<file path="config.mk">
export PLATFORM = ihp-sg13g2
export DESIGN_NAME = wb_arbiter_flat
export DESIGN_NICKNAME = d
export VERILOG_FILES = /design/src/rtl/wb_arbiter_if.sv /design/src/rtl/wb_arbiter.sv /design/src/flat_wrapper.sv
export SDC_FILE = /design/constraint.sdc
export NUM_CORES = 1
export LEC_CHECK = 0
export BUFFER_PORTS_ARGS = -buffer_cell sg13g2_buf_2
export CORE_MARGIN = 35
export CORE_UTILIZATION = 45
export DETAILED_ROUTE_END_ITERATION = 8
export PLACE_DENSITY = 0.67
export SLEW_MARGIN = 30
export SYNTH_ARGS = -nofsm -noshare
export SYNTH_HDL_FRONTEND = slang
export SYNTH_SLANG_ARGS = --single-unit
</file>
<file path="constraint.sdc">
create_clock -name clk -period 2.1 [get_ports clk]
set_clock_uncertainty 0.2 [all_clocks]
set_input_delay 0.21 -clock clk [delete_from_list [all_inputs] [get_ports clk]]
set_output_delay 0.21 -clock clk [all_outputs]
set_load 0.01 [all_outputs]
</file>
<file path="src/rtl/wb_arbiter_if.sv">
// Result-source and register-file write bus seen by wb_arbiter.
// The slave modport is the arbiter's view; master is the traffic side.
interface wb_arbiter_if #(
  parameter int NUM_SRC    = 4,
  parameter int NUM_REG    = 8,
  parameter int REG_BIT    = 16,
  parameter int NUM_W_PORT = 2,
  parameter int FIFO_DEPTH = 2
);
  localparam int REG_ID_BIT = $clog2(NUM_REG);
  localparam int CNT_BIT    = $clog2(FIFO_DEPTH) + 1;

  logic [NUM_SRC-1:0]               src_vld;
  logic [NUM_SRC-1:0]               src_rdy;
  logic [NUM_SRC*REG_ID_BIT-1:0]    src_addr;
  logic [NUM_SRC*REG_BIT-1:0]       src_data;
  logic [NUM_W_PORT-1:0]            wr_vld;
  logic [NUM_W_PORT-1:0]            wr_rdy;
  logic [NUM_W_PORT*REG_ID_BIT-1:0] wr_addr;
  logic [NUM_W_PORT*REG_BIT-1:0]    wr_data;
  logic [NUM_SRC*CNT_BIT-1:0]       fifo_cnt;

  modport slave (
    input  src_vld, src_addr, src_data, wr_rdy,
    output src_rdy, wr_vld, wr_addr, wr_data, fifo_cnt
  );

  modport master (
    output src_vld, src_addr, src_data, wr_rdy,
    input  src_rdy, wr_vld, wr_addr, wr_data, fifo_cnt
  );
endinterface

</file>
<file path="src/rtl/wb_arbiter.sv">
// Write-back arbiter: per-source FIFOs, round-robin grant onto NUM_W_PORT write ports, 1-cycle latency.
// src_rdy drops when a FIFO is full; WB_DROP_R0_EN discards accepted writes to register 0.
module wb_arbiter #(
  parameter int NUM_SRC    = 4,
  parameter int NUM_REG    = 8,
  parameter int REG_BIT    = 16,
  parameter int NUM_W_PORT = 2,
  parameter int FIFO_DEPTH = 2
) (
  input  logic          clk,
  input  logic          rst_n,
  wb_arbiter_if.slave   bus
);
  localparam int REG_ID_BIT = $clog2(NUM_REG);
  localparam int PTR_BIT    = $clog2(FIFO_DEPTH);
  localparam int CNT_BIT    = PTR_BIT + 1;
  localparam int SRC_BIT    = (NUM_SRC > 1) ? $clog2(NUM_SRC) : 1;

  typedef struct packed {
    logic [REG_ID_BIT-1:0] addr;
    logic [REG_BIT-1:0]    data;
  } ent_t;

  ent_t                  mem_q  [NUM_SRC][FIFO_DEPTH];
  logic [PTR_BIT-1:0]    wptr_q [NUM_SRC];
  logic [PTR_BIT-1:0]    rptr_q [NUM_SRC];
  logic [CNT_BIT-1:0]    cnt_q  [NUM_SRC];
  logic [SRC_BIT-1:0]    rr_q, rr_d;

  ent_t                  in_ent [NUM_SRC];
  ent_t                  head   [NUM_SRC];
  logic [NUM_SRC-1:0]    full, enq, pop;

  logic [NUM_W_PORT-1:0] wr_vld;
  logic [REG_ID_BIT-1:0] wr_addr_a [NUM_W_PORT];
  logic [REG_BIT-1:0]    wr_data_a [NUM_W_PORT];

  for (genvar i = 0; i < NUM_SRC; i++) begin : g_src
    assign in_ent[i].addr = bus.src_addr[i*REG_ID_BIT +: REG_ID_BIT];
    assign in_ent[i].data = bus.src_data[i*REG_BIT +: REG_BIT];
    assign head[i]        = mem_q[i][rptr_q[i]];
    assign full[i]        = (cnt_q[i] == CNT_BIT'(FIFO_DEPTH));
    // Ready depends on occupancy only, so a same-cycle pop never lets a full FIFO accept.
    assign bus.src_rdy[i] = !full[i];
`ifdef WB_DROP_R0_EN
    assign enq[i] = bus.src_vld[i] && !full[i] && (in_ent[i].addr != '0);
`else
    assign enq[i] = bus.src_vld[i] && !full[i];
`endif
    assign bus.fifo_cnt[i*CNT_BIT +: CNT_BIT] = cnt_q[i];
  end

  for (genvar p = 0; p < NUM_W_PORT; p++) begin : g_port
    assign bus.wr_addr[p*REG_ID_BIT +: REG_ID_BIT] = wr_addr_a[p];
    assign bus.wr_data[p*REG_BIT +: REG_BIT]       = wr_data_a[p];
  end
  assign bus.wr_vld = wr_vld;

  // Scan from rr_q; each non-empty head takes the next free port unless an
  // earlier grant this cycle already targets the same register.
  always_comb begin
    int   np;
    int   s;
    int   nxt;
    logic clash;
    wr_vld = '0;
    pop    = '0;
    rr_d   = rr_q;
    np     = 0;
    s      = 0;
    nxt    = 0;
    clash  = 1'b0;
    for (int p = 0; p < NUM_W_PORT; p++) begin
      wr_addr_a[p] = '0;
      wr_data_a[p] = '0;
    end
    for (int j = 0; j < NUM_SRC; j++) begin
      s = int'(rr_q) + j;
      if (s >= NUM_SRC) s = s - NUM_SRC;
      clash = 1'b0;
      for (int p = 0; p < NUM_W_PORT; p++) begin
        if (p < np && wr_addr_a[p] == head[s].addr) clash = 1'b1;
      end
      if (cnt_q[s] != '0 && np < NUM_W_PORT && !clash) begin
        wr_vld[np]    = 1'b1;
        wr_addr_a[np] = head[s].addr;
        wr_data_a[np] = head[s].data;
        if (bus.wr_rdy[np]) begin
          pop[s] = 1'b1;
          nxt    = (s + 1 == NUM_SRC) ? 0 : s + 1;
          rr_d   = SRC_BIT'(nxt);
        end
        np = np + 1;
      end
    end
  end

  always_ff @(posedge clk or negedge rst_n) begin
    if (!rst_n) begin
      rr_q <= '0;
      for (int i = 0; i < NUM_SRC; i++) begin
        wptr_q[i] <= '0;
        rptr_q[i] <= '0;
        cnt_q[i]  <= '0;
      end
    end else begin
      rr_q <= rr_d;
      for (int i = 0; i < NUM_SRC; i++) begin
        if (enq[i]) wptr_q[i] <= wptr_q[i] + 1'b1;
        if (pop[i]) rptr_q[i] <= rptr_q[i] + 1'b1;
        case ({enq[i], pop[i]})
          2'b10:   cnt_q[i] <= cnt_q[i] + 1'b1;
          2'b01:   cnt_q[i] <= cnt_q[i] - 1'b1;
          default: cnt_q[i] <= cnt_q[i];
        endcase
      end
    end
  end

  always_ff @(posedge clk) begin
    for (int i = 0; i < NUM_SRC; i++) begin
      if (enq[i]) mem_q[i][wptr_q[i]] <= in_ent[i];
    end
  end
endmodule

</file>
<file path="src/flat_wrapper.sv">
// flat-port wrapper written by rule: the top's interface ports become plain ports
module wb_arbiter_flat 
#(
  parameter int NUM_SRC    = 4,
  parameter int NUM_REG    = 8,
  parameter int REG_BIT    = 16,
  parameter int NUM_W_PORT = 2,
  parameter int FIFO_DEPTH = 2
)
  (clk, rst_n, bus_src_vld, bus_src_addr, bus_src_data, bus_wr_rdy, bus_src_rdy, bus_wr_vld, bus_wr_addr, bus_wr_data, bus_fifo_cnt);
  wb_arbiter_if #(.NUM_SRC(NUM_SRC), .NUM_REG(NUM_REG), .REG_BIT(REG_BIT), .NUM_W_PORT(NUM_W_PORT), .FIFO_DEPTH(FIFO_DEPTH)) bus_i ();
  input  logic clk;
  input  logic rst_n;
  input wire logic [$bits(bus_i.src_vld)-1:0] bus_src_vld;
  input wire logic [$bits(bus_i.src_addr)-1:0] bus_src_addr;
  input wire logic [$bits(bus_i.src_data)-1:0] bus_src_data;
  input wire logic [$bits(bus_i.wr_rdy)-1:0] bus_wr_rdy;
  output wire logic [$bits(bus_i.src_rdy)-1:0] bus_src_rdy;
  output wire logic [$bits(bus_i.wr_vld)-1:0] bus_wr_vld;
  output wire logic [$bits(bus_i.wr_addr)-1:0] bus_wr_addr;
  output wire logic [$bits(bus_i.wr_data)-1:0] bus_wr_data;
  output wire logic [$bits(bus_i.fifo_cnt)-1:0] bus_fifo_cnt;
  assign bus_i.src_vld = bus_src_vld;
  assign bus_i.src_addr = bus_src_addr;
  assign bus_i.src_data = bus_src_data;
  assign bus_i.wr_rdy = bus_wr_rdy;
  assign bus_src_rdy = bus_i.src_rdy;
  assign bus_wr_vld = bus_i.wr_vld;
  assign bus_wr_addr = bus_i.wr_addr;
  assign bus_wr_data = bus_i.wr_data;
  assign bus_fifo_cnt = bus_i.fifo_cnt;
  wb_arbiter #(.NUM_SRC(NUM_SRC), .NUM_REG(NUM_REG), .REG_BIT(REG_BIT), .NUM_W_PORT(NUM_W_PORT), .FIFO_DEPTH(FIFO_DEPTH)) u_core (.clk(clk), .rst_n(rst_n), .bus(bus_i));
endmodule
</file>
<file path="ihp-sg13g2_excerpts/config.mk">
# From ihp-sg13g2/config.mk (excerpt)
# The design's config.mk overrides what is set with ?=.
export DONT_USE_CELLS += \
sg13g2_lgcp_1 \
sg13g2_sighold \
sg13g2_slgcp_1 \
sg13g2_dfrbp_2
export IO_PLACER_V ?= Metal2
export IO_PLACER_H ?= Metal3
export CORE_MARGIN ?= 17.5
export PLACE_DENSITY ?= 0.65
export MIN_ROUTING_LAYER    ?= Metal2
export MAX_ROUTING_LAYER    ?= Metal5
</file>
<file path="ihp-sg13g2_excerpts/tech.lef">
# From ihp-sg13g2/lef/sg13g2_tech.lef (excerpt)
LAYER Metal2
  TYPE ROUTING ;
  DIRECTION VERTICAL ;
  PITCH 0.48 ;
  WIDTH 0.20 ;
END Metal2
LAYER Metal3
  TYPE ROUTING ;
  DIRECTION HORIZONTAL ;
  PITCH 0.42 ;
  WIDTH 0.20 ;
END Metal3
LAYER Metal4
  TYPE ROUTING ;
  DIRECTION VERTICAL ;
  PITCH 0.48 ;
  WIDTH 0.20 ;
END Metal4
LAYER Metal5
  TYPE ROUTING ;
  DIRECTION HORIZONTAL ;
  PITCH 0.42 ;
  WIDTH 0.20 ;
END Metal5
# From ihp-sg13g2/lef/sg13g2_stdcell.lef (excerpt)
SITE CoreSite
  CLASS CORE ;
  SIZE 0.48 BY 3.78 ;
END CoreSite
</file>
<file path="ihp-sg13g2_excerpts/setRC.tcl">
# From ihp-sg13g2/setRC.tcl (excerpt)
# kohm/um and pF/um, for estimates until the routed wires are extracted.
set_layer_rc -layer Metal2 -resistance 2.53519E-03 -capacitance 1.69121E-04
set_layer_rc -layer Metal3 -resistance 1.54329E-03 -capacitance 1.82832E-04
set_layer_rc -layer Metal4 -resistance 6.31424E-04 -capacitance 1.66454E-04
set_layer_rc -layer Metal5 -resistance 6.84051E-04 -capacitance 8.57431E-05
set_wire_rc -signal -resistance 2.07259E-03 -capacitance 1.73072E-04
set_wire_rc -clock -resistance 2.48603E-03 -capacitance 1.44812E-04
</file>
<file path="ihp-sg13g2_excerpts/cells.lib">
/* An excerpt, not the whole library; the values are those that the flow read. Cells: for some kinds
   of gate, the type with the most total area after synthesis (run 1). Some cells of the worst setup
   path after layout (run 1) are included. Some of that path's arcs have their delay table, in full.
   Where several tables fit an arc's edges, the slowest sets its delay; tables that set no delay on
   this path are left out. Everything else is left out. */
/* ihp-sg13g2/lib/sg13g2_stdcell_typ_1p20V_25C.lib */
library (sg13g2_stdcell_typ_1p20V_25C) {
  delay_model : table_lookup;
  capacitive_load_unit (1,pf);
  leakage_power_unit : "1pW";
  time_unit : "1ns";
  voltage_unit : "1V";
  nom_temperature : 25;
  nom_voltage : 1.2;
  operating_conditions (sg13g2_stdcell_typ_1p20V_25C) {
    process : 1;
    temperature : 25;
    voltage : 1.2;
  }
  lu_table_template (TIMING_DELAY_7x7ds1) {
    variable_1 : input_net_transition;
    variable_2 : total_output_net_capacitance;
  }
  cell (sg13g2_a21oi_1) {
    area : 9.072;
    cell_leakage_power : 114.477;
    pin (Y) {
      direction : "output";
      function : "!((A1*A2)+B1)";
      max_capacitance : 0.3;
    }
    pin (A1) {
      direction : "input";
      capacitance : 0.00301392;
    }
    pin (A2) {
      direction : "input";
      capacitance : 0.00304949;
    }
    pin (B1) {
      direction : "input";
      capacitance : 0.00287829;
    }
  }
  cell (sg13g2_a221oi_1) {
    area : 14.5152;
    pin (Y) {
      direction : "output";
      function : "!((A1*A2)+(B1*B2)+C1)";
      max_capacitance : 0.3;
      timing () {
        related_pin : "A2";
        timing_sense : negative_unate;
        timing_type : combinational;
        when : "(A1 * B1 * !B2 * !C1)";
        cell_rise (TIMING_DELAY_7x7ds1) {
          index_1 ("0.0186, 0.0966, 0.174, 0.3294, 0.6408, 1.263, 2.5074");
          index_2 ("0.001, 0.0234, 0.039, 0.0648, 0.108, 0.18, 0.3");
          values ( \
            "0.118621, 0.318279, 0.455509, 0.682144, 1.06126, 1.69295, 2.74547", \
            "0.148888, 0.349803, 0.48724, 0.714417, 1.09371, 1.72585, 2.77782", \
            "0.16945, 0.373222, 0.510878, 0.738071, 1.11769, 1.74922, 2.80309", \
            "0.200227, 0.415539, 0.554807, 0.782205, 1.16219, 1.79458, 2.84683", \
            "0.241427, 0.486626, 0.633852, 0.867223, 1.24912, 1.88153, 2.93511", \
            "0.2868, 0.592015, 0.759565, 1.01333, 1.41199, 2.05194, 3.10514", \
            "0.339234, 0.742133, 0.949066, 1.24206, 1.68704, 2.36914, 3.44898" \
          );
        }
      }
    }
    pin (A1) {
      direction : "input";
      capacitance : 0.00296655;
    }
    pin (A2) {
      direction : "input";
      capacitance : 0.00300247;
    }
    pin (B1) {
      direction : "input";
      capacitance : 0.00292453;
    }
    pin (B2) {
      direction : "input";
      capacitance : 0.00302059;
    }
    pin (C1) {
      direction : "input";
      capacitance : 0.0028559;
    }
  }
  cell (sg13g2_buf_1) {
    area : 7.2576;
    cell_leakage_power : 110.317;
    pin (X) {
      direction : "output";
      function : "A";
      max_capacitance : 0.3;
    }
    pin (A) {
      direction : "input";
      capacitance : 0.00226339;
    }
  }
  cell (sg13g2_dfrbpq_1) {
    area : 48.9888;
    cell_leakage_power : 510.516;
    pin (Q) {
      direction : "output";
      function : "IQ";
      max_capacitance : 0.3;
    }
    pin (CLK) {
      direction : "input";
      capacitance : 0.00276968;
    }
    pin (D) {
      direction : "input";
      capacitance : 0.00141962;
    }
    pin (RESET_B) {
      direction : "input";
      capacitance : 0.00508666;
    }
    ff (IQ,IQN) {
      clear : "RESET_B'";
      clocked_on : "CLK";
      next_state : "D";
    }
  }
  cell (sg13g2_dfrbpq_2) {
    area : 50.8032;
    pin (Q) {
      direction : "output";
      function : "IQ";
      max_capacitance : 0.6;
      timing () {
        related_pin : "CLK";
        timing_sense : non_unate;
        timing_type : rising_edge;
        cell_fall (TIMING_DELAY_7x7ds1) {
          index_1 ("0.0186, 0.0966, 0.174, 0.3294, 0.6408, 1.263, 2.5074");
          index_2 ("0.001, 0.0468, 0.078, 0.1296, 0.216, 0.36, 0.6");
          values ( \
            "0.166796, 0.229169, 0.264228, 0.321604, 0.417295, 0.576601, 0.841756", \
            "0.204373, 0.266674, 0.301771, 0.359087, 0.454836, 0.614001, 0.879566", \
            "0.229688, 0.291984, 0.327085, 0.384473, 0.480137, 0.639458, 0.904642", \
            "0.266348, 0.328652, 0.363775, 0.42114, 0.516847, 0.676008, 0.941281", \
            "0.317347, 0.379652, 0.414753, 0.472102, 0.567793, 0.727, 0.992259", \
            "0.386113, 0.448498, 0.483598, 0.540978, 0.636648, 0.795895, 1.06114", \
            "0.47277, 0.535037, 0.570129, 0.627507, 0.723248, 0.882508, 1.14765" \
          );
        }
      }
    }
    pin (CLK) {
      direction : "input";
      capacitance : 0.00277906;
    }
    pin (D) {
      direction : "input";
      capacitance : 0.00142328;
    }
    pin (RESET_B) {
      direction : "input";
      capacitance : 0.00513072;
    }
    ff (IQ,IQN) {
      clear : "RESET_B'";
      clocked_on : "CLK";
      next_state : "D";
    }
  }
  cell (sg13g2_mux2_1) {
    area : 18.144;
    cell_leakage_power : 246.339;
    pin (X) {
      direction : "output";
      function : "(!S*A0)+(S*A1)";
      max_capacitance : 0.3;
    }
    pin (A0) {
      direction : "input";
      capacitance : 0.00278055;
    }
    pin (A1) {
      direction : "input";
      capacitance : 0.00288461;
    }
    pin (S) {
      direction : "input";
      capacitance : 0.00505031;
    }
  }
  cell (sg13g2_o21ai_1) {
    area : 9.072;
    cell_leakage_power : 126.64;
    pin (Y) {
      direction : "output";
      function : "!((A1+A2)*B1)";
      max_capacitance : 0.3;
    }
    pin (A1) {
      direction : "input";
      capacitance : 0.00337155;
    }
    pin (A2) {
      direction : "input";
      capacitance : 0.0033406;
    }
    pin (B1) {
      direction : "input";
      capacitance : 0.00320963;
    }
  }
}
</file>
Yosys cells after proc, flatten, opt, wreduce, memory -nomap -nowiden. Memory sizes are Yosys's and may differ from the RTL's. Index checks and enable logic that the tools add are counted.

Memories: 1. Word-level logic and storage cells: 322. Input port bits: 84. Bits in registers: 18. Output and inout bits: 52. Memory bits (writable): 152.

Memory list: u_core.mem_q (depth 4, bits a word 38, rd ports 4, clocked after memory_dff 0, write ports 4, line wb_arbiter.sv:24) `ent_t mem_q [NUM_SRC][FIFO_DEPTH];`.

Bitwise gates (word level): 21. $lt $le $gt $ge: 49. Eq/ne operators: 21. Reductions and logical operators: 46. Muxes and demuxes: 142. Add/sub/neg operators: 29.

Operators by type and width (count): 19-bit two-way mux (24); 32-bit two-way mux (9); 32-bit by 1-bit greater-or-equal comparator with 1-bit output (second input constant) (6); 32-bit inverter (6); 32-bit by 2-bit adder with 32-bit output (second input constant) (5); 19-bit binary-select mux with 2-bit select (4); 38-bit two-way mux (4); 32-bit by 4-bit == test with 1-bit output (second input constant) (4); 32-bit by 3-bit greater-or-equal comparator with 1-bit output (second input constant) (4); 32-bit by 3-bit < comparator with 1-bit output (second input constant) (4); 32-bit by 4-bit < comparator with 1-bit output (second input constant) (4); 32-bit bitwise mux (3); 32-bit by 2-bit greater-or-equal comparator with 1-bit output (second input constant) (3); 32-bit by 4-bit greater-or-equal comparator with 1-bit output (second input constant) (3); 32-bit by 1-bit < comparator with 1-bit output (second input constant) (3); 32-bit by 4-bit subtractor with 32-bit output (second input constant) (3); 19-bit demux with 1-bit select (4); 1-bit by 32-bit < comparator with 1-bit output (first input constant) (2); 2-bit by 32-bit < comparator with 1-bit output (first input constant) (2); 16-bit two-way mux (4); 16-bit demux with 1-bit select (3); 2-bit two-way mux (23); 4-bit two-way mux (8); 1-bit inverter with 32-bit output (1); other kinds (33) (172).

Logic depth before layout (Yosys ltp). Gate-level depths: netlist (run 1).

Depth in word-level cells: 31. Depth in mapped cells: 16. Gate-level depth less buffers: 10.

Worst setup path before layout (run 1). OpenSTA, ideal clock, no wires.

Kind: reg2out. From: reg u_core.cnt_q, in the netlist u_core.bus.fifo_cnt[0]. To: out bus_wr_data[21]. Path buffers: 6. Data required time: 1690 ps. Stages on the path, launching flop included: 17. Slack: -271 ps. Arrival: 1961 ps. Path through: dfrbpq_1 -> buf_8 -> or2_1 -> buf_8 -> mux4_1 -> buf_8 -> and3_2 -> a22oi_1 -> a21o_1 -> a221oi_1 -> a221oi_1 -> buf_2 -> and2_1 -> nand2_1 -> buf_4 -> buf_8 -> o21ai_1.

Cells in the longest elaborated chain, start to end: 26. Elaborated cells on any way between the ends: 89. Classes of those cells: add/sub: 2; order compare: 15; eq/ne: 5; mux: 42; bitwise: 3; reduce/logical: 22.

RTL lines: from (decl) (line wb_arbiter.sv:27) `logic [CNT_BIT-1:0] cnt_q [NUM_SRC];`; from (signal, indexed assignment) (line wb_arbiter.sv:112) `2'b10: cnt_q[i] <= cnt_q[i] + 1'b1;`; from (signal, indexed assignment) (line wb_arbiter.sv:113) `2'b01: cnt_q[i] <= cnt_q[i] - 1'b1;`; from (signal, indexed assignment) (line wb_arbiter.sv:114) `default: cnt_q[i] <= cnt_q[i];`; 2-bit binary-select mux with 2-bit select (line wb_arbiter.sv:84) `if (cnt_q[s] != '0 && np < NUM_W_PORT && !clash) begin`; 2-bit two-way mux (implied by the code) (2 in a row) (line wb_arbiter.sv:84); 2-bit nonzero test (line wb_arbiter.sv:84); 1-bit two-way mux or 3-bit two-way mux (tied branches) (line wb_arbiter.sv:84); 1-bit inverter with 32-bit output (implied by the code) (tied with other cells) (line wb_arbiter.sv:86, wb_arbiter.sv:87); 32-bit by 2-bit greater-or-equal comparator with 1-bit output (implied by the code) (tied with other cells) (line wb_arbiter.sv:86, wb_arbiter.sv:87); 1-bit logical AND (implied by the code) or 1-bit two-way mux (tied branches) (line wb_arbiter.sv:86, wb_arbiter.sv:87, wb_arbiter.sv:82); 3-bit two-way mux (implied by the code) or 1-bit two-way mux (tied branches) (line wb_arbiter.sv:86, wb_arbiter.sv:82); [9 not listed]; 32-bit two-way mux or 6-bit two-way mux (tied branches) (line wb_arbiter.sv:84); 32-bit inverter (implied by the code) (tied with other cells) (line wb_arbiter.sv:87) `wr_data_a[np] = head[s].data;`; 32-bit by 2-bit greater-or-equal comparator with 1-bit output (implied by the code) (tied with other cells) (line wb_arbiter.sv:87); 1-bit logical AND (implied by the code) or 1-bit two-way mux (tied branches) (line wb_arbiter.sv:87, wb_arbiter.sv:82); 16-bit two-way mux (implied by the code) or 1-bit two-way mux (tied branches) (line wb_arbiter.sv:87, wb_arbiter.sv:82); 16-bit demux with 1-bit select or 1-bit logical NOT (tied branches) (line wb_arbiter.sv:87, wb_arbiter.sv:84); 32-bit bitwise mux or 1-bit logical AND (tied branches) (line wb_arbiter.sv:87, wb_arbiter.sv:84); 32-bit two-way mux (*) (line wb_arbiter.sv:84); to (decl) (line flat_wrapper.sv:21) `output wire logic [$bits(bus_i.wr_data)-1:0] bus_wr_data;`.

Every way passes the cells marked *; elsewhere a longest branch is shown, timed or not. The select of a mux whose other input is x is not followed.

Worst setup path in the final report (run 1).
From: reg u_core.cnt_q, in the netlist u_core.bus.fifo_cnt[1]. To: out bus_wr_data[1].

Same word-level chain as after synthesis.

Cells and area after synthesis (run 1), for the excerpt's cell types.
Cells by type: dfrbpq_1 (count 170, area of all instances 8328.1 um2); mux2_1 (count 330, area of all instances 5987.5 um2); a21oi_1 (count 63, area of all instances 571.5 um2); o21ai_1 (count 54, area of all instances 489.9 um2); buf_1 (count 58, area of all instances 420.9 um2); a221oi_1 (count 24, area of all instances 348.4 um2); other types (29) (count 294, area of all instances 3471.1 um2); all cells (count 993, area of all instances 19617.5 um2).

Cell delays on the worst setup path of the routed design (run 1). Loads are pin plus wire capacitance. Wire resistance can move a delay away from a plain table lookup.

Kind: reg2out. Clock arrival at the launching flip-flop: 0.3727 ns.

Arc by arc: dfrbpq_2 (pins CLK to Q, edges rise to fall, input wire delay 0.0000 ns, slew at the input 0.0276 ns, output load 0.0120 pF, cell delay 0.1860 ns, arrival at the output 0.5588 ns); or2_1 (pins A to X, edges fall to fall, input wire delay 0.0002 ns, slew at the input 0.0317 ns, output load 0.0207 pF, cell delay 0.1544 ns, arrival at the output 0.7133 ns); mux4_1 (pins A2 to X, edges fall to fall, input wire delay 0.0005 ns, slew at the input 0.0807 ns, output load 0.0186 pF, cell delay 0.2585 ns, arrival at the output 0.9723 ns); buf_1 (pins A to X, edges fall to fall, input wire delay 0.0004 ns, slew at the input 0.0884 ns, output load 0.0078 pF, cell delay 0.0992 ns, arrival at the output 1.0720 ns); and2_1 (pins A to X, edges fall to fall, input wire delay 0.0001 ns, slew at the input 0.0349 ns, output load 0.0051 pF, cell delay 0.0737 ns, arrival at the output 1.1457 ns); a21o_1 (pins B1 to X, edges fall to fall, input wire delay 0.0001 ns, slew at the input 0.0270 ns, output load 0.0104 pF, cell delay 0.1205 ns, arrival at the output 1.2663 ns); a21o_1 (pins B1 to X, edges fall to fall, input wire delay 0.0001 ns, slew at the input 0.0478 ns, output load 0.0108 pF, cell delay 0.1304 ns, arrival at the output 1.3968 ns); xnor2_1 (pins B to Y, edges fall to fall, input wire delay 0.0001 ns, slew at the input 0.0491 ns, output load 0.0044 pF, cell delay 0.0986 ns, arrival at the output 1.4956 ns); a221oi_1 (pins A2 to Y, edges fall to rise, input wire delay 0.0000 ns, slew at the input 0.0518 ns, output load 0.0044 pF, cell delay 0.1616 ns, arrival at the output 1.6572 ns); buf_2 (pins A to X, edges rise to rise, input wire delay 0.0000 ns, slew at the input 0.1284 ns, output load 0.0171 pF, cell delay 0.1285 ns, arrival at the output 1.7857 ns); nand3_1 (pins A to Y, edges rise to fall, input wire delay 0.0005 ns, slew at the input 0.0484 ns, output load 0.0078 pF, cell delay 0.0964 ns, arrival at the output 1.8826 ns); buf_2 (pins A to X, edges fall to fall, input wire delay 0.0000 ns, slew at the input 0.0930 ns, output load 0.0326 pF, cell delay 0.1382 ns, arrival at the output 2.0208 ns); buf_1 (pins A to X, edges fall to fall, input wire delay 0.0014 ns, slew at the input 0.0633 ns, output load 0.0064 pF, cell delay 0.0849 ns, arrival at the output 2.1072 ns); o21ai_1 (pins A2 to Y, edges fall to rise, input wire delay 0.0001 ns, slew at the input 0.0302 ns, output load 0.0162 pF, cell delay 0.1708 ns, arrival at the output 2.2781 ns); buf_2 (pins A to X, edges rise to rise, input wire delay 0.0004 ns, slew at the input 0.1896 ns, output load 0.0180 pF, cell delay 0.1483 ns, arrival at the output 2.4268 ns).

Arrival: 2.4272 ns. Data required time: 1.6900 ns. Slack: -0.7372 ns.

==> results of run 1 <==
## registers in the layout, summed over array words and instances, names as in the netlist
name / flops
u_core.wptr_q: 4
u_core.rptr_q: 4
u_core.rr_q: 2
u_core.mem_q: 152
u_core.bus.fifo_cnt: 8
## timing repair
action,4_1_cts,5_1_grt
hold endpoints to repair,167,0
pin swaps,32,38
setup endpoints to repair,54,54
setup buffers,33,9
hold buffers,81,0
gates resized for setup,42,15
## cell families (layout without fill, tap and decap cells)
logic type      count (synthesis)  after routing  share of synthesized area
flops                         170            170                      0.425
simple gates                  159            159                     0.0748
other cells                     1            152                   0.000370
buf+inv                       106            603                     0.0528
mux                           343            343                      0.330
xor+xnor                       20             20                     0.0148
compound gates                194            194                      0.102
## cells in the final DEF (no fill, tap or decap), types with 17 or more instances in the layout
master,synthesis,final
o21ai_1,54,54
nor2_1,25,22
and2_1,20,17
a22oi_1,43,43
nor2b_1,23,23
dfrbpq_1,170,161
mux2_1,330,321
tiehi,1,152
buf_16,0,19
buf_8,10,56
dlygate4sd3_1,0,81
nand3_1,22,22
buf_2,12,162
a21oi_1,63,62
buf_1,58,257
a221oi_1,24,24
inv_1,11,21
## per-layer routing
layer	routed length [um]	global-route usage
Metal5	7	0
Metal4	2310	0.00242
Metal3	23100	0.139
Metal2	24100	0.195
## layout make-up
cell class / count / share of cell area
inverters: 12 / 0.00250
clock inverters: 10 / 0.00203
multi-input cells: 716 / 0.385
flip-flops and latches: 170 / 0.311
clock buffers: 49 / 0.0561
repair buffers: 532 / 0.202
tie cells: 152 / 0.0411
## worst max-delay path by stage
stage	from	endpoint	slack, ps
floorplan	u_core.bus.fifo_cnt[1]$_DFFE_PN0P_	bus_wr_data[21]	-230
global placement	u_core.rptr_q[1]$_DFFE_PN0P_	bus_wr_data[18]	-460
detailed placement	u_core.rptr_q[1]$_DFFE_PN0P_	bus_wr_data[18]	-460
CTS	u_core.bus.fifo_cnt[0]$_DFFE_PN0P_	bus_wr_data[0]	-670
global route	u_core.bus.fifo_cnt[1]$_DFFE_PN0P_	bus_wr_data[14]	-880
finish	u_core.bus.fifo_cnt[1]$_DFFE_PN0P_	bus_wr_data[1]	-740
## metrics by stage
| step | hold WS [ps] | std cells | worst slack (ps) |
|---|---|---|---|
| floorplan | 71.1 | 1144 | -230 |
| global placement | 83.2 | 1469 | -461 |
| detailed placement | 87.1 | 1469 | -462 |
| CTS | 74.9 | 1637 | -675 |
| global route | 86.3 | 1641 | -877 |
| finish | 93.8 | 1641 | -737 |
==> run summary, run 1 <==
The run finished, with violations left. The final reports fail on fanout limit, setup timing. The leftover overflow at the end of global routing is 0.

The residual DRC count is 0. After detailed routing, the number of vias per cell comes to ~5.8. The horizontal die dimension is around 280 um.

In the final layout, the multi-input gates occupy slightly above 0.01 mm2. The growth of design area from synthesis to finish came out at 36.7%. The die covers 0.0777 mm2.

Clock tree synthesis found a total of 170 sinks. Across the whole layout, storage elements account for roughly 0.0083 mm2. The clock period minus final worst setup slack is ~2800 ps. The clock latency reported for the late side of the worst-skew pair came out at around 380 ps. The number of primary I/O pins is 136. Routability-driven placement finished with a final weighted congestion of about 0.54. The detailed-placement wirelength estimate is approximately 40000 um. The number of global-route vias before repair is ~10000. The worst max-slew margin expressed relative to the limit is 0.789. The first global-routing pass estimated ~73000 um of wire. Ranked by instance count, the synthesized netlist is headed by mux2_1, dfrbpq_1, a21oi_1.

The number of buffer cells added on primary ports came out at ~140. Setup repair after global routing could not meet its margin everywhere. The number of nets with antenna violations after routing is 0. The count of cells along the worst register-to-register path came out at 15. The post-route core utilization is 0.631.

In this design, the critical path's most frequently occurring cell is buf_2. The hold-critical path depth is 1. Dividing the detail-routed wire length by the instance count gives 30.1 um.

The share of post-route cells with drive strength above 1 is 0.170. Before antenna repair, the detailed router went through 7 iterations. The classification of the worst-slack hold path is flop to flop. The destination of the worst hold path is u_core.wptr_q[0]$_DFFE_PN0P_.

The largest net degree at the start of global routing came out at 17. In this run the worst path has a maximum fanout of 4. Walking the worst path, the cells encountered are or2_1, mux4_1, buf_1, and2_1, a21o_1, a21o_1, xnor2_1, a221oi_1, buf_2, nand3_1, buf_2, buf_1, o21ai_1, buf_2. Of the available clock period, the critical path in the final layout requires 1.35. After filler insertion, the fill cell instance count of the layout stands at roughly 2100.

The number of max-fanout violations in the final report came out at 1. Averaged over all synthesized cells, the footprint is a little under 20 um2. The least setup slack across all paths after layout came out at -737 ps. The internal reg-to-reg setup slack is -390 ps. For the worst setup path, the data required time is about 1700 ps. In this run the core area contains 54 standard-cell rows. For this configuration, the core starts out at a cell density of 0.461. The number of tap cells inserted is 0. Of all cell types, the one taking the most synthesized area is dfrbpq_1. The total placed instance area came out at ~0.023 mm2. The total of max-cap violations is 0. The startpoint identified for the worst register-to-register timing path is u_core.bus.fifo_cnt[1]$_DFFE_PN0P_. TritonCTS built the clock tree.

The number of buffers added by the clock tree synthesis step is 49. The number of antenna violations at the first check in global routing came out at 1. The kind of cell with the highest combined delay along the critical path is buffers and inverters.

The leading register cell type out of synthesis is dfrbpq_1. The register clock-pin slew on the reported worst setup and hold paths is ~30 ps. The number of nets in the final layout is ~1700. The area fraction of the dominant cell type after synthesis came out at 0.425. The critical path runs through a total of 14 cells. The area inside the core boundary came out at ~0.043 mm2. The worst setup path is captured at a primary output.

The number of buffer and inverter stages on the critical path is 5. By startpoint and endpoint, the worst setup path is classified as flop to primary output. The count of H-tree levels built during CTS came out at 5. The arrival time at the worst endpoint came out at around 2400 ps. In the global route stage, overall resource usage came out at 0.0827. The antenna diode count came out at 0. The cell area after synthesis is 0.0196 mm2. The share of the Yosys chip area taken by registers is 0.425. The warning count from the yosys run is 1. The timing-limited maximum frequency is roughly 350 MHz. The cell chosen for the clock root is buf_8. The max-slew violation total from the final report was 0.

The end of the worst register-to-register path is u_core.rptr_q[2]$_DFFE_PN0P_. Summing all non-filler instances in the final layout gives an area of roughly 0.027 mm2. The DRC marker count from the first detailed-route iteration came out at 525. The chip height is 279 um. The aggregate negative setup slack came out at -31130 ps. The number of standard cells after synthesis is 993. The buffer levels on the longest clock path came out at 3. The final hold violation count came to 0. By area the synthesized netlist is led by dfrbpq_1, mux2_1, a21oi_1.

Setup violations remaining at the end of the flow were counted as 54. For the pin with the worst max-slew slack, the measured transition is about 530 ps. The routed design has roughly 49000 um of wire. The sort of element at the start of the critical path is a flop.

The slowest stage of the critical path belongs to the cell mux4_1. mux2_1 is the most common cell in the netlist. The synthesized design contains 170 register bits. The total via count after detailed routing came out at 9597. The start point of the worst min-delay path is u_core.wptr_q[0]$_DFFE_PN0P_. On the worst path, the slowest cell contributes a delay of 260 ps.

The number of different library cells used by synthesis comes to 35.
Power of run 1 is left out: the tool's default activity adds up to more than one toggle a clock period on the data nets, which glitch-free logic cannot reach.
==> run 2, diff against run 1 <==
==> constraint.sdc (replaced) <==
create_clock -name clk -period 2.4 [get_ports clk]
set_clock_uncertainty 0.2 [all_clocks]
set_input_delay 0.24 -clock clk [delete_from_list [all_inputs] [get_ports clk]]
set_output_delay 0.24 -clock clk [all_outputs]
set_load 0.01 [all_outputs]
==> run 2 against run 1 <==
Against the previous run: the run still ends with fanout limit, setup timing unresolved; wire length decreased by 1.4%; design area decreased by 1.4%; worst hold slack about the same; cell count decreased by 2.8%; utilization decreased by 0.87 points; register-to-register slack improved by 160 ps; critical path type unchanged.
==> run summary, run 2 (synthesis results as in run 1) <==
The type of the setup path with the least slack is flop to primary output. The fraction of the cycle the final worst path needs is 1.21. The area inside the core boundary came out at roughly 0.043 mm2.

The worst max-slew margin expressed relative to the limit came out at 0.750. The path class of the tightest hold or removal check is primary input to flop. The number of antenna violations at the first check in global routing was 0.

The count of H-tree levels built during CTS came out at 5. Hold timing on the final database bottoms out at a slack of between 90 and 100 ps. The checks that failed: fanout limit, setup timing. The global-route usage over all layers is 0.0807. The total via count after detailed routing is 9503. The number of failing setup endpoints in the final timing report is 54. The number of nets in the final layout is roughly 1700. The tool flagged a number of max-cap violations equal to 0.

The max-slew violation total from the final report came out at 0. The number of nets with antenna violations after routing came out at 0. The maximum fanout along the worst path came out at 4. The final weighted congestion in routability-driven placement is 0.526. On the critical path, the stage with the largest delay is an instance of dfrbpq_1.

The Metal3 layer wire length in the routed design came out at around 22000 um. The final hold violation count is 0. The growth of design area from synthesis to finish came out at 34.8%. The share of post-route cells with drive strength above 1 came out at 0.174. The sort of element at the start of the critical path is a flop. The first global-routing pass estimated 71000 um of wire. Entering global routing, the biggest net connects 17 pins.

Wires add up to a little under 50000 um. The wire length the detailed router placed on Metal2 came out at about 24000 um. The number of filler cells placed in the layout came out at 2089. The post-route core utilization came out at 0.622.

After detailed routing, the average wire length per cell comes to around 31 um. The number of buffers added by the clock tree synthesis step came out at between 40 and 50. In the layout the commonest cells are mux2_1, buf_1, buf_2. The number of buffer and inverter stages on the critical path came out at 16. The timing-limited maximum frequency came out at 344 MHz. The DRC marker count from the first detailed-route iteration is just over 500. Wire segments on Metal4 add up to around 2700 um in the final route. The starting density of the core is 0.461. The number of tap cells inserted came out at 0.

STA classifies the critical path endpoint as a primary output. The detailed-placement wirelength estimate is 38300 um. The flow ran to the end, but the final reports show violations. CTS placed an instance of buf_8 at the clock tree root. The critical path required time came out at ~2000 ps.

The chip height came out at between 200 and 300 um. TritonCTS built the clock tree. The register clock-pin slew on the reported worst setup and hold paths came out at about 30 ps.

The horizontal die dimension came out at around 280 um. The library cell used most frequently in the layout, excluding fill and tap cells, is mux2_1. The arrival time at the worst endpoint is approximately 2500 ps. The count of cells in the finished layout, fillers not included, comes to approximately 1600.

Across all register-to-register paths, the minimum setup slack is -230 ps. The clock period minus final worst setup slack came out at roughly 2900 ps. The cell count after placement came out at between 1000 and 1500. The register with the most flip-flops in the layout has about 150 of them.

The highest metal layer carrying signal wires in the routed design is Metal5. The full die area came out at just under 0.08 mm2. The average via count per standard cell came out at around 6.

Setup slack on the critical path of the routed design comes to -507 ps. The buffer levels on the longest clock path is 3. The number of global-route vias before repair was around 9900. The number of antenna diodes in the final layout is 0.

The transition time of the tightest slew-check pin came out at 628 ps. By instance count, the cell type seen most on the critical path is buf_1. The number of buffer cells added on primary ports came out at 135. The leftover overflow at the end of global routing is 0.

The later pin in the worst-skew pair is clocked with a latency of 380 ps. The residual DRC count came out at 0. The cell row count came out at 54. In this run the count of I/O pins placed on the die edge is 136. The number of sinks handled by clock tree synthesis is 170.

The first-pass iteration count of the detailed router is 4. The longest individual stage delay on the worst path came out at ~180 ps. The number of max-fanout violations in the final report came out at 1. Setup repair after global routing could not meet its margin everywhere.

The signal on the critical path passes through or2_2, buf_2, a22oi_1, o21ai_1, a22oi_1, buf_2, buf_2, buf_1, buf_1, buf_1, buf_1, buf_1, buf_1, buf_1, buf_1, buf_1, buf_1, buf_1, inv_1, a21oi_1, o21ai_1, buf_2. In this design, the largest share of critical-path delay is due to buffers and inverters.
==> run 2: cell count changes in the layout (fill, tap and decap cells not counted), sizes merged <==
cell | before | now
buf | 500 | 454
==> run 2: tightest hold or removal path: cells and delay by family <==
family                 cells  cell delay [ps]
AND/OR/NAND/NOR            2              200
buffers and inverters      1               80
AO/OA/AOI/OAI              1               60
XOR/XNOR                   1               60
==> run 2: layout make-up <==
cell class,instances,area [um2],share of cell area
multi-input cells,716,10300,0.391
flip-flops and latches,170,8340,0.315
repair buffers,486,5030,0.190
clock buffers,49,1500,0.0569
tie cells,152,1100,0.0417
inverters,12,70.8,0.00268
clock inverters,10,54.4,0.00206
==> run 2: path summary, 6_finish.rpt <==
path,startpoint,endpoint,cells past startpoint
setup / recovery,u_core.bus.fifo_cnt[3]$_DFFE_PN0P_,bus_wr_addr[0],22
hold / removal,bus_wr_rdy[0],u_core.rr_q[0]$_DFFE_PN0P_,5
setup reg to reg,u_core.bus.fifo_cnt[3]$_DFFE_PN0P_,u_core.rr_q[1]$_DFF_PN0_,16
hold reg to reg,u_core.rptr_q[0]$_DFFE_PN0P_,u_core.rptr_q[0]$_DFFE_PN0P_,1
max in group asynchronous,rst_n,u_core.rptr_q[1]$_DFFE_PN0P_,3
min in group asynchronous,rst_n,u_core.bus.fifo_cnt[1]$_DFFE_PN0P_,2
==> run 2: timing repair <==
item,CTS,global route
pin swaps,40,32
setup buffers,45,33
endpoints found under the hold margin,166,0
setup endpoints to repair,53,54
hold buffers,81,0
resized for setup,38,27
==> run 2: metal layers <==
| metal | vias to the layer above | track usage |
|---|---|---|
| Metal1 | 4871 | - |
| Metal2 | 4323 | 0.190 |
| Metal5 | - | 0 |
| Metal4 | 2 | 0.00512 |
| Metal3 | 307 | 0.134 |
==> run 2: stage by stage <==
step	instance area, um2	setup slack [ps]	TNS, ps
final	26400	-507	-18910
after global routing	26400	-704	-27890
after CTS	26000	-430	-15970
after detailed placement	22700	-126	-3050
after global placement	22700	-109	-2360
after floorplan	20700	3.44	0
Power of run 2 is left out for the same reason.
